$ cat config.mk
export PLATFORM = ihp-sg13g2
export DESIGN_NAME = mips_io_port
export DESIGN_NICKNAME = d
export VERILOG_FILES = /design/src/rtl/mips_io_port_pkg.sv /design/src/rtl/io_sync_fifo.sv /design/src/rtl/mips_io_port.sv
export SDC_FILE = /design/constraint.sdc
export NUM_CORES = 1
export LEC_CHECK = 0
export ABC_CLOCK_PERIOD_IN_PS = 5500
export BUFFER_PORTS_ARGS = -buffer_cell sg13g2_buf_2
export CAP_MARGIN = 0
export CORE_ASPECT_RATIO = 0.6
export CORE_MARGIN = 17
export CORE_UTILIZATION = 41
export DETAILED_ROUTE_END_ITERATION = 10
export GPL_ROUTABILITY_DRIVEN = 0
export SYNTH_ARGS = -nofsm -noshare
export SYNTH_HDL_FRONTEND = slang
export SYNTH_SLANG_ARGS = --single-unit
$ cat constraint.sdc
create_clock -name CLK -period 5.5 [get_ports CLK]
set_input_delay 0.55 -clock CLK [delete_from_list [all_inputs] [get_ports CLK]]
set_output_delay 0.55 -clock CLK [all_outputs]
set_load 0.005 [all_outputs]
$ cat src/rtl/mips_io_port_pkg.sv
// rtl/mips_io_port_pkg.sv - shared IN/OUT encodings, default sizes and stall helper
package mips_io_port_pkg;

    localparam int DATA_WIDTH_DEF = 16;
    localparam int OUT_DEPTH_DEF  = 4;

    localparam logic [3:0] OP_IO    = 4'b1100;
    localparam logic [2:0] FUNK_IN  = 3'b000;
    localparam logic [2:0] FUNK_OUT = 3'b001;

    // Full is the registered flag, so a pop in the same cycle does not unstall an OUT.
    function automatic logic io_stall(input logic output_write, input logic out_full,
                                      input logic input_read, input logic in_full);
        return (output_write & out_full) | (input_read & ~in_full);
    endfunction

endpackage

$ cat src/rtl/io_sync_fifo.sv
// rtl/io_sync_fifo.sv - small synchronous FIFO with combinational head read
module io_sync_fifo
    import mips_io_port_pkg::*;
#(
    parameter int WIDTH = DATA_WIDTH_DEF,
    parameter int DEPTH = OUT_DEPTH_DEF
) (
    input  logic             clk,
    input  logic             rst,
    input  logic             push,
    input  logic             pop,
    input  logic [WIDTH-1:0] wdata,
    output logic [WIDTH-1:0] rdata,
    output logic             full,
    output logic             empty
);

    localparam int PW = $clog2(DEPTH);
    localparam int CW = PW + 1;

    logic [PW-1:0]    wr_ptr_q, wr_ptr_d;
    logic [PW-1:0]    rd_ptr_q, rd_ptr_d;
    logic [CW-1:0]    count_q, count_d;
    logic [WIDTH-1:0] mem_q [DEPTH];
    logic [WIDTH-1:0] mem_d [DEPTH];

    assign full  = (count_q == CW'(DEPTH));
    assign empty = (count_q == '0);
    assign rdata = mem_q[rd_ptr_q];

    // Caller guarantees push only when not full and pop only when not empty.
    always_comb begin
        mem_d    = mem_q;
        wr_ptr_d = wr_ptr_q;
        rd_ptr_d = rd_ptr_q;
        count_d  = count_q;
        if (push) begin
            mem_d[wr_ptr_q] = wdata;
            wr_ptr_d        = wr_ptr_q + PW'(1);
        end
        if (pop) begin
            rd_ptr_d = rd_ptr_q + PW'(1);
        end
        case ({push, pop})
            2'b10:   count_d = count_q + CW'(1);
            2'b01:   count_d = count_q - CW'(1);
            default: count_d = count_q;
        endcase
    end

    always_ff @(posedge clk or posedge rst) begin
        if (rst) begin
            wr_ptr_q <= '0;
            rd_ptr_q <= '0;
            count_q  <= '0;
            for (int i = 0; i < DEPTH; i++) begin
                mem_q[i] <= '0;
            end
        end else begin
            wr_ptr_q <= wr_ptr_d;
            rd_ptr_q <= rd_ptr_d;
            count_q  <= count_d;
            mem_q    <= mem_d;
        end
    end

endmodule

$ cat src/rtl/mips_io_port.sv
// rtl/mips_io_port.sv - CPU endpoint for IN/OUT: OUT FIFO, IN holding register, IOStall
module mips_io_port
    import mips_io_port_pkg::*;
#(
    parameter int DATA_WIDTH = DATA_WIDTH_DEF,
    parameter int OUT_DEPTH  = OUT_DEPTH_DEF
) (
    input  logic                  CLK,
    input  logic                  Reset,
    input  logic                  OutputWrite,
    input  logic [DATA_WIDTH-1:0] OutData,
    input  logic                  InputRead,
    output logic [DATA_WIDTH-1:0] InData,
    output logic                  IOStall,
    output logic                  out_valid,
    output logic [DATA_WIDTH-1:0] out_data,
    input  logic                  out_ready,
    input  logic                  in_valid,
    input  logic [DATA_WIDTH-1:0] in_data,
    output logic                  in_ready
);

    logic                  out_full;
    logic                  out_empty;
    logic                  out_push;
    logic                  out_pop;
    logic                  in_full_q, in_full_d;
    logic [DATA_WIDTH-1:0] in_hold_q, in_hold_d;
    logic                  in_capture;
    logic                  in_consume;

    assign out_valid = ~out_empty;
    assign out_push  = OutputWrite & ~out_full;
    assign out_pop   = out_valid & out_ready;

    io_sync_fifo #(
        .WIDTH (DATA_WIDTH),
        .DEPTH (OUT_DEPTH)
    ) u_out_fifo (
        .clk   (CLK),
        .rst   (Reset),
        .push  (out_push),
        .pop   (out_pop),
        .wdata (OutData),
        .rdata (out_data),
        .full  (out_full),
        .empty (out_empty)
    );

    assign in_ready   = ~in_full_q;
    assign InData     = in_hold_q;
    assign in_capture = in_valid & ~in_full_q;
    assign in_consume = InputRead & in_full_q;
    assign IOStall    = io_stall(OutputWrite, out_full, InputRead, in_full_q);

    // Capture and consume are mutually exclusive since they depend on opposite in_full_q.
    always_comb begin
        in_full_d = in_full_q;
        in_hold_d = in_hold_q;
        if (in_consume) begin
            in_full_d = 1'b0;
        end
        if (in_capture) begin
            in_full_d = 1'b1;
            in_hold_d = in_data;
        end
    end

    always_ff @(posedge CLK or posedge Reset) begin
        if (Reset) begin
            in_full_q <= 1'b0;
            in_hold_q <= '0;
        end else begin
            in_full_q <= in_full_d;
            in_hold_q <= in_hold_d;
        end
    end

endmodule
-- Word-level counts from Yosys, hierarchy flattened
Cells that the tools add are included.
- output and inout bits: 35
- memory bits (read-only): 0
- memories kept: 0
- flip-flop bits (word level): 88
- bits in latches: 0
- bits of input ports: 38
- RAM bits: 0
- word-level logic and storage cells: 44
- equal/unequal tests: 3
- order comparisons: 3
- div/mod/pow operators: 0
- shift operators: 0
- bitwise gates (word level): 12
- $mul: 0
- reduce and logical (&&, ||, !) cells: 4
- mux-type cells: 9
- add/subtract/negate cells: 4
- operators with widths (operator ; count):
    bitwise mux 64 bit ; 1
    2-to-1 mux 16 bit ; 3
    binary-select mux 16 bit (select 2 bit) ; 1
    demux 16 bit (select 2 bit) ; 1
    bitwise AND 1 bit ; 6
    >= comparator 3 bit, second input constant ; 2
    inverter 2 -> 3 bit ; 2
    case mux 3 bit (2 select lines) ; 1
    adder 2 x 1 -> 2 bit, second input constant ; 2
    nonzero test 2 bit ; 2
    adder 3 x 1 -> 3 bit, second input constant ; 1
    == test 3 bit, second input constant ; 1
    zero test 3 bit ; 1
    less-than comparator 3 x 1 -> 1 bit, second input constant ; 1
    inverter 1 bit ; 3
    subtractor 3 x 1 -> 3 bit, second input constant ; 1
    == test 2 x 1 -> 1 bit, second input constant ; 1
    == test 2 bit, second input constant ; 1
    2-to-1 mux 1 bit ; 2
    logical AND 1 bit ; 1
    bitwise OR 1 bit ; 1

-- Depth between registers and ports, before layout
Gate-level depths: netlist of the first run.
- word-level depth: 6
- gate-level depth with buffers: 6
- mapped depth without buffers: 4

-- Cells and area by module
A second synthesis of the first run with hierarchy kept.
- cells, all modules: 230
- area, all modules: 6952.7 um^2
- modules (own cells, without submodules) (module ; seq. area each (um^2) ; cells each ; times used ; area each (um^2)):
    io_sync_fifo ; 3478.2 ; 185 ; 1 ; 5660.9
    mips_io_port ; 832.8 ; 45 ; 1 ; 1291.9

-- Worst setup path before layout of the first run
Ideal clock, no wire load.
- kind: reg-to-output
- from: register u_out_fifo.rd_ptr_q[0]
- to: output out_data[0]
- slack: 4.097 ns
- cell stages (with the launch flop): 4
- data required time: 4.950 ns
- arrival time: 0.853 ns
- path through: dfrbpq_1 buf_2 buf_2 mux4_1
- word-level cells in the longest chain between the ends: 4
- ends and longest elaborated chain (element ; line ; RTL):
    start: declaration ; io_sync_fifo.sv:22 ; logic [PW-1:0] rd_ptr_q, rd_ptr_d;
    start signal: assignment ; io_sync_fifo.sv:61 ; rd_ptr_q <= rd_ptr_d;
    inverter 2 -> 3 bit (not written as such) ; io_sync_fifo.sv:29 ; assign rdata = mem_q[rd_ptr_q];
    binary-select mux 16 bit (select 2 bit) ; io_sync_fifo.sv:29 ;
    2-to-1 mux 16 bit (not written as such) (2 in a row) ; io_sync_fifo.sv:29 ;
    end: declaration ; mips_io_port.sv:16 ; output logic [DATA_WIDTH-1:0] out_data,
Every way passes these cells. The select of a mux whose other input is x is not followed.

-- Worst setup path after layout of the first run
- from: register u_out_fifo.rd_ptr_q[0]
- to: output out_data[8]
The elaborated chain is that of the path after synthesis.

==> results of run 1 <==
-- cells in the final DEF, fill, tap and decap left out, drive strengths merged, types with 2 or more instances in the layout --
master  count
nor2        6
inv        12
xor2        2
a21oi       5
mux4       16
o21ai       3
nor2b       3
mux2       81
nor3        3
dfrbpq     88
buf       117
nand2b      2
and2        2
nand3       2
xnor2       2
nand2       5
-- how the worst max path moves through the flow --
stage / slack (ps) / from / to / depth (start not counted)
2_1_floorplan: 3220 / Reset / InData[0]$_DFFE_PP0P_ / 1
3_3_place_gp: 3520 / u_out_fifo.rd_ptr_q[0]$_DFFE_PP0P_ / out_data[8] / 4
3_5_place_dp: 3490 / u_out_fifo.rd_ptr_q[0]$_DFFE_PP0P_ / out_data[8] / 4
4_1_cts: 3170 / u_out_fifo.rd_ptr_q[0]$_DFFE_PP0P_ / out_data[8] / 4
5_1_grt: 3100 / u_out_fifo.rd_ptr_q[0]$_DFFE_PP0P_ / out_data[8] / 4
6_report: 3210 / u_out_fifo.rd_ptr_q[0]$_DFFE_PP0P_ / out_data[8] / 4
-- cell type report --
class | instances | area [um2] | area share, %
Sequential cell | 88 | 4310 | 50.9
Multi-Input combinational cell | 137 | 2490 | 29.4
Clock buffer | 17 | 749 | 8.85
Timing Repair Buffer | 100 | 856 | 10.1
Clock inverter | 8 | 43.5 | 0.514
Inverter | 4 | 21.8 | 0.257
-- stage by stage --
| step | power [W] | util (%) | hold WS, ps |
|---|---|---|---|
| 5_1_grt | 0.00278 | 51.3 | 325 |
| 3_3_place_gp | 0.00203 | 46.5 | 289 |
| 3_5_place_dp | 0.00203 | 46.5 | 297 |
| 6_report | 0.00266 | 51.3 | 305 |
| 2_1_floorplan | 0.00182 | - | 273 |
| 4_1_cts | 0.00268 | 51.3 | 305 |
-- cell families after synthesis --
logic type | count (synthesis) | share of synthesized area (%)
multiplexers | 97 | 29.8
XOR/XNOR | 4 | 0.829
flip-flops | 88 | 61.5
AND/OR/NAND/NOR | 26 | 3.50
buffers and inverters | 18 | 2.93
AO/OA/AOI/OAI | 10 | 1.37
-- synthesized netlist by cell type --
master    number  area, um2
dfrbpq_1      88       4310
mux2_1        75       1360
mux4_1        16        610
mux2_2         6        120
a21oi_1        5       45.4
buf_2          5       45.4
nand2_1        5       36.3
nor2_1         5       36.3
buf_1          4       29.0
buf_8          4       94.3
inv_1          4       21.8
nor2b_1        3       27.2
o21ai_1        3       27.2
nand2b_1       2       18.1
nand3_1        2       18.1
nor3_1         2       18.1
xnor2_1        2       29.0
xor2_1         2       29.0
a21o_1         1       12.7
a22oi_1        1       10.8
and2_1         1       9.07
and2_2         1       10.9
and4_1         1       14.5
buf_4          1       14.5
nand3b_1       1       12.7
nor2_2         1       10.9
nor3_2         1       16.3
or4_2          1       16.3
-- registers in the layout (all words and copies together), names as in the netlist --
signal and flops:
InData 16, in_full_q 1, u_out_fifo.mem_q 64, u_out_fifo.count_q 3
u_out_fifo.wr_ptr_q 2, u_out_fifo.rd_ptr_q 2
-- critical path, cell delays in order, from the launching register on --
cell and delay (ps):
dfrbpq_1 340, buf_1 350, buf_1 350, mux4_1 320, buf_2 90
-- power groups by stage --
stage	Combinational (W)	Sequential [W]	Clock, W
2_1_floorplan	0.000475	0.00134	0
3_3_place_gp	0.000639	0.00139	0
3_5_place_dp	0.000644	0.00139	0
4_1_cts	0.000645	0.00139	0.000649
5_1_grt	0.000691	0.00141	0.000675
6_report	0.000632	0.00138	0.000639
-- per-layer routing --
metal	vias up	part of all wire, %	global-route usage [%]
Metal5	-	0	0
Metal2	1080	46	12.8
Metal4	0	0.16	0
Metal1	1184	-	-
Metal3	4	54	11.7
==> summary.txt, run 1 <==
Pwr
  – Gate power share: 23.8%
  – Net Switching: 0.000529 W
  – P per Cell Area: 313 nW/um2
  – Cell Int Power: 0.00213 W
  – Net Sw Frac: 19.9%
  – P_leak: 574 nW
  – Sequential Power Share: 52.1%
  – VDD IR-drop max: 2.00 mV
  – Clock share of power: 24.0%

Setup path
  – Worst Reg-to-Reg Cells: 5
  – Worst r2r src: u_out_fifo.count_q[0]$_DFFE_PP0P_
  – Critical Path RT: 4950 ps
  – Reg-to-reg setup timing slack: 4160 ps
  – CP Class: reg -> out
  – FF-to-FF End: u_out_fifo.mem_q[11]$_DFFE_PP0P_
  – CP max FO: 7
  – Nature of the critical path startpoint: flip-flop
  – CP Capture Type: primary output
  – Worst Path Arrival: 1740 ps

Cells and area
  – Area Overhead vs Synth: 20.9%
  – Post-layout nets: 386
  – Filler cells: 853
  – Fraction of layout cells with a size suffix above 1: 28.0%
  – N_diodes: 0
  – Fin area: 8470 um2
  – Post-Layout Cell Count: 354

Drt
  – Metal4 wire length: 19 um
  – WL Metal3: 6350 um
  – Post-route DRC: 0
  – Total number of vias: 2,268
  – Drt total wl: 11,700 um
  – Post-DR wirelength/cell: 33.0 um
  – Wl on Metal2: 5320 um
  – Vias per cell: 6.41
  – Post-route ant nets: 0
  – Starting DRT DRC Count: 82
  – DRT Pass-1 Iters: 4

Clock network
  – Clock tree buffer depth: 2
  – TritonCTS buffer count: 17
  – CTS clk-pin slew, worst paths: 30 ps
  – CTS Sinks: 88
  – CTS resizes: 0
  – H-Tree Depth: 4
  – CTS tree: done
  – Clk Latency, worst-skew pair: 300 ps
  – Post-CTS Hold Fix Bufs: 0
  – Root Buffer: buf_8
  – Setup Buffers After CTS: 0

Synth
  – Seq/Total Area, Yosys: 61.5%
  – Syn Std Cell Area: 7010 um2
  – Ys Warns: 1
  – Synth cell types: 28
  – Post-synthesis register bit count: 88
  – Mean Syn Cell Area: 28.8 um2
  – Mapped Nets: 281
  – Synthesized netlist cell count: 243

Hold path
  – Worst Hold Class: reg -> reg
  – Hold Path Cell Cnt: 1
  – Hold path endpoint: in_full_q$_DFFE_PP0P_
  – Worst hold start: in_full_q$_DFFE_PP0P_

Floorplan
  – Tapcell count: 0
  – Starting density of the core: 42.4%
  – I/O Pins: 73
  – Die height: 135 um
  – Site Rows: 26
  – Die Area: 27,400 um2
  – Chip width: 203 um
  – Core ar.: 16,500 um2

Status
  – Violated checks: max-fanout violations
  – Outcome: finished with violations

Timing
  – RSZ-0062 raised after global routing: false
  – Final Hold Fails: 0
  – F_max: 437 MHz
  – TNS Setup: 0 ps
  – Final Max Slew Viols: 0
  – Period utilization: 41.6%
  – Slew @ Worst Pin: 332 ps
  – Setup Viol. Count Final: 0
  – Worst setup margin: 3210 ps
  – Clk_skew: 9.05 ps
  – Max-fanout violation count: 1
  – Final worst path period need: 2290 ps
  – Max_slew headroom: 86.8%

Global routing
  – Vias in the first global route: 2,696
  – Initial antenna violation count: 0
  – First-pass GRT wire length: 18,300 um
  – Largest net degree at the start of global routing: 17
  – Gr ovfl total: 0
  – Total Routing Usage GR: 6.11%

Placed design
  – Placed insts: 329
  – I/O Buffers: 72
  – Dpl hpwl: 8880 um
  – Post-place setup slack: 3490 ps
  – Placed instance area: 7680 um2

Run
  – Max-cap violations: 0
No activity file was read; power rests on OpenSTA's default activity.
==> run 2: changes to the inputs <==
--- a/config.mk
+++ b/config.mk
@@ -5,7 +5,7 @@
 export SDC_FILE = /design/constraint.sdc
 export NUM_CORES = 1
 export LEC_CHECK = 0
-export ABC_CLOCK_PERIOD_IN_PS = 5500
+export ABC_CLOCK_PERIOD_IN_PS = 2140
 export BUFFER_PORTS_ARGS = -buffer_cell sg13g2_buf_2
 export CAP_MARGIN = 0
 export CORE_ASPECT_RATIO = 0.6
==> constraint.sdc (replaced) <==
create_clock -name CLK -period 2.14 [get_ports CLK]
set_input_delay 0.214 -clock CLK [delete_from_list [all_inputs] [get_ports CLK]]
set_output_delay 0.214 -clock CLK [all_outputs]
set_load 0.005 [all_outputs]
==> summary.txt, run 2 (same netlist as run 1, synthesis figures left out) <==
Hold path
  – Hold Path Cell Cnt: 2
  – Worst Hold Class: in -> reg

Floorplan
  – Die height: 135 um
  – Tapcell count: 0
  – Die Area: 27,400 um2
  – Starting density of the core: 42.4%
  – Chip width: 203 um
  – Core ar.: 16,500 um2
  – I/O Pins: 73
  – Site Rows: 26

Clock network
  – Setup Buffers After CTS: 0
  – CTS resizes: 0
  – CTS Sinks: 88
  – CTS clk-pin slew, worst paths: 30 ps
  – Clk Latency, worst-skew pair: 300 ps
  – H-Tree Depth: 4
  – CTS tree: done
  – TritonCTS buffer count: 17
  – Root Buffer: buf_8
  – Clock tree buffer depth: 2
  – Post-CTS Hold Fix Bufs: 0

Timing
  – RSZ-0062 raised after global routing: false
  – Final worst path period need: 1610 ps
  – Final Hold Fails: 0
  – Clk_skew: 4.60 ps
  – Max_slew headroom: 82.9%
  – TNS Setup: 0 ps
  – Period utilization: 75.3%
  – F_max: 620 MHz
  – Slew @ Worst Pin: 429 ps
  – Final Max Slew Viols: 0
  – Worst setup margin: 528 ps
  – Max-fanout violation count: 1
  – Setup Viol. Count Final: 0

Drt
  – Vias per cell: 6.32
  – Starting DRT DRC Count: 97
  – Total number of vias: 2,249
  – Drt total wl: 11,800 um
  – Post-route ant nets: 0
  – Post-DR wirelength/cell: 33.2 um
  – Post-route DRC: 0
  – DRT Pass-1 Iters: 4

Pwr
  – Power consumption: 0.00683 W
  – VDD IR-drop max: 5.20 mV
  – P per Cell Area: 805 nW/um2
  – P_leak: 571 nW

Global routing
  – Largest net degree at the start of global routing: 17
  – Initial antenna violation count: 0
  – Total Routing Usage GR: 6.14%
  – Gr ovfl total: 0
  – First-pass GRT wire length: 18,300 um
  – Vias in the first global route: 2,675

Cells and area
  – Largest register FFs: 64
  – Post-layout nets: 388
  – Area Overhead vs Synth: 21.2%
  – Fraction of layout cells with a size suffix above 1: 28.4%
  – N_diodes: 0
  – Commonest cells after routing, fill and taps aside: 88 x dfrbpq_1, 75 x mux2_1, 74 x buf_2
  – Filler cells: 863
  – Most common cell after layout, fill and taps aside: dfrbpq_1
  – Top reg by flops: u_out_fifo.mem_q
  – Final Core Density: 51.4%

Setup path
  – Critical Path RT: 1930 ps
  – CP max FO: 7
  – CP Class: reg -> out
  – Nature of the critical path startpoint: flip-flop
  – Worst Reg-to-Reg Cells: 5
  – Worst Path Arrival: 1400 ps
  – CP Capture Type: primary output

Placed design
  – I/O Buffers: 72
  – Dpl hpwl: 8800 um
  – Post-place setup slack: 763 ps

Status
  – Violated checks: max-fanout violations
  – Outcome: finished with violations

Run
  – Max-cap violations: 0
[run 2: cell count changes in the layout (fill, tap and decap cells not counted)]
cell,before,now
buf_2,72,74
[run 2: power breakdown]
part,internal (W),switching (W)
clock network,0.00113,0.000518
logic,0.00109,0.000545
registers,0.00324,0.000300
[run 2: routing by layer]
metal | vias to the layer above | wire, um | global-route usage [%]
Metal2 | 1046 | 5580 | 13.1
Metal1 | 1194 | - | -
Metal4 | 0 | 49 | 0
Metal5 | - | 0 | 0
Metal3 | 9 | 6200 | 11.6
[run 2: worst paths after layout]
check / start / endpoint / slack, ps
max: u_out_fifo.rd_ptr_q[0]$_DFFE_PP0P_ / out_data[15] / 530
min: InputRead / in_full_q$_DFFE_PP0P_ / 70
max reg2reg: u_out_fifo.count_q[0]$_DFFE_PP0P_ / u_out_fifo.mem_q[28]$_DFFE_PP0P_ / 770
min reg2reg: in_full_q$_DFFE_PP0P_ / in_full_q$_DFFE_PP0P_ / 300
max in group asynchronous: Reset / u_out_fifo.mem_q[32]$_DFFE_PP0P_ / 1310
min in group asynchronous: Reset / InData[5]$_DFFE_PP0P_ / 250
[run 2: through the flow]
stage / instances / hold WS [ps] / cell area [um2]
detailed placement: 331 / 300 / 7700
CTS: 356 / 53.6 / 8490
floorplan: 243 / 273 / 7010
finish: 356 / 66.2 / 8490
global route: 356 / 59.6 / 8490
global placement: 331 / 288 / 7700
[run 2: final cells by class]
class | count | area [um2] | share of cell area [%]
Clock buffer | 17 | 749 | 8.83
Sequential cell | 88 | 4310 | 50.8
Inverter | 4 | 21.8 | 0.256
Clock inverter | 8 | 43.5 | 0.513
Multi-Input combinational cell | 137 | 2490 | 29.3
Timing Repair Buffer | 102 | 875 | 10.3
[run 2: worst max-delay path, cell delays in order, from the launching register on]
cell and delay, ps:
dfrbpq_1 380, buf_1 320, mux4_1 310, buf_2 90
==> run 3: changes to the inputs <==
--- a/config.mk
+++ b/config.mk
@@ -5,7 +5,7 @@
 export SDC_FILE = /design/constraint.sdc
 export NUM_CORES = 1
 export LEC_CHECK = 0
-export ABC_CLOCK_PERIOD_IN_PS = 2140
+export ABC_CLOCK_PERIOD_IN_PS = 1600
 export BUFFER_PORTS_ARGS = -buffer_cell sg13g2_buf_2
 export CAP_MARGIN = 0
 export CORE_ASPECT_RATIO = 0.6
==> constraint.sdc (replaced) <==
create_clock -name CLK -period 1.6 [get_ports CLK]
set_input_delay 0.16 -clock CLK [delete_from_list [all_inputs] [get_ports CLK]]
set_output_delay 0.16 -clock CLK [all_outputs]
set_load 0.005 [all_outputs]
==> summary.txt, run 3 (same netlist as run 1, synthesis figures left out) <==
Floorplan
  – Die height: 135 um
  – Chip width: 203 um
  – Starting density of the core: 42.4%
  – Site Rows: 26
  – Die Area: 27,400 um2
  – Core ar.: 16,500 um2
  – I/O Pins: 73
  – Tapcell count: 0

Global routing
  – Total Routing Usage GR: 6.25%
  – First-pass GRT wire length: 18,700 um
  – Gr ovfl total: 0
  – Vias in the first global route: 2,649
  – Largest net degree at the start of global routing: 17
  – Initial antenna violation count: 0

Clock network
  – CTS Sinks: 88
  – TritonCTS buffer count: 17
  – Root Buffer: buf_8
  – Setup Buffers After CTS: 0
  – Clock tree buffer depth: 2
  – CTS tree: done
  – CTS clk-pin slew, worst paths: 30 ps
  – CTS resizes: 0
  – Clk Latency, worst-skew pair: 300 ps
  – Post-CTS Hold Fix Bufs: 0
  – H-Tree Depth: 4

Pwr
  – P per Cell Area: 1070 nW/um2
  – VDD IR-drop max: 10.6 mV
  – Clock share of power: 23.9%
  – Net Sw Frac: 19.8%
  – Cell Int Power: 0.00733 W
  – Sequential Power Share: 52.0%
  – Net Switching: 0.00182 W
  – P_leak: 573 nW
  – Gate power share: 24.1%

Timing
  – Setup Viol. Count Final: 0
  – TNS Setup: 0 ps
  – Final Max Slew Viols: 0
  – Max-fanout violation count: 1
  – Slew @ Worst Pin: 486 ps
  – Max_slew headroom: 80.6%
  – Final worst path period need: 1410 ps
  – Final Hold Fails: 0
  – RSZ-0062 raised after global routing: false
  – Clk_skew: 9.68 ps
  – Period utilization: 88.3%
  – F_max: 708 MHz
  – Hold Worst Slack: 14.8 ps

Drt
  – Total number of vias: 2,275
  – Metal4 wire length: 80 um
  – Drt total wl: 11,900 um
  – Post-route ant nets: 0
  – Post-route DRC: 0
  – Wl on Metal2: 5580 um
  – Starting DRT DRC Count: 118
  – Vias per cell: 6.35
  – DRT Pass-1 Iters: 4
  – WL Metal3: 6190 um
  – Post-DR wirelength/cell: 33.1 um

Placed design
  – Placed insts: 333
  – Dpl hpwl: 8890 um
  – I/O Buffers: 72
  – Placed instance area: 7760 um2

Setup path
  – Critical Path RT: 1440 ps
  – Worst Path Arrival: 1250 ps
  – Nature of the critical path startpoint: flip-flop
  – CP Capture Type: primary output
  – CP Class: reg -> out
  – CP max FO: 8

Cells and area
  – Top reg by flops: u_out_fifo.mem_q
  – Fraction of layout cells with a size suffix above 1: 30.7%
  – Area Overhead vs Synth: 22.1%
  – Post-Layout Cell Count: 358
  – Fin area: 8550 um2
  – Commonest cells after routing, fill and taps aside: 88 x dfrbpq_1, 79 x buf_2, 75 x mux2_1
  – N_diodes: 0
  – Filler cells: 843
  – Largest register FFs: 64
  – Most common cell after layout, fill and taps aside: dfrbpq_1
  – Post-layout nets: 390

Status
  – Violated checks: max-fanout violations
  – Outcome: finished with violations

Hold path
  – Worst Hold Class: in -> reg

Run
  – Max-cap violations: 0
-- run 3: cell types whose count changed in the layout (fill, tap and decap cells not counted), sizes merged --
cell / change
buf: +2
-- run 3: critical path, stage by stage (launching register included) --
cell and delay (ps):
dfrbpq_1 340, buf_4 260, mux4_1 270, buf_2 90
-- run 3: final timing paths --
| check | start | to | depth (start not counted) | slack, ps |
|---|---|---|---|---|
| max | u_out_fifo.rd_ptr_q[0]$_DFFE_PP0P_ | out_data[15] | 3 | 190 |
| min | InputRead | in_full_q$_DFFE_PP0P_ | 2 | 10 |
| max reg2reg | u_out_fifo.count_q[0]$_DFFE_PP0P_ | u_out_fifo.mem_q[43]$_DFFE_PP0P_ | 5 | 300 |
| min reg2reg | in_full_q$_DFFE_PP0P_ | in_full_q$_DFFE_PP0P_ | 1 | 300 |
| max in group asynchronous | Reset | u_out_fifo.mem_q[20]$_DFFE_PP0P_ | 4 | 990 |
| min in group asynchronous | Reset | u_out_fifo.mem_q[1]$_DFFE_PP0P_ | 2 | 140 |
-- run 3: power by group through the flow --
| stage | Combinational, W | Sequential (W) | Clock (W) |
|---|---|---|---|
| 2_1_floorplan | 0.00163 | 0.00461 | 0 |
| 3_3_place_gp | 0.00223 | 0.00477 | 0 |
| 3_5_place_dp | 0.00224 | 0.00478 | 0 |
| 4_1_cts | 0.00226 | 0.00477 | 0.00222 |
| 5_1_grt | 0.00241 | 0.00486 | 0.00230 |
| 6_report | 0.00220 | 0.00476 | 0.00219 |
-- run 3: layout make-up --
type / instances / area [um2] / share of cell area, %
clock buffers: 17 / 749 / 8.76
flip-flops and latches: 88 / 4310 / 50.4
clock inverters: 8 / 43.5 / 0.509
inverters: 4 / 23.6 / 0.276
multi-input cells: 137 / 2490 / 29.1
repair buffers: 104 / 938 / 11.0
-- run 3: metal layers --
layer | track usage (%) | part of all wire (%)
Metal4 | 0 | 0.68
Metal3 | 11.5 | 52
Metal2 | 13.7 | 47
Metal5 | 0 | 0
-- run 3: stage by stage --
step	total power [W]	util, %	setup WS (ps)
after floorplan	0.00624	-	465
after global placement	0.00699	47.0	369
after detailed placement	0.00702	47.0	311
after CTS	0.00924	51.8	146
after global routing	0.00958	51.8	106
final	0.00915	51.8	188
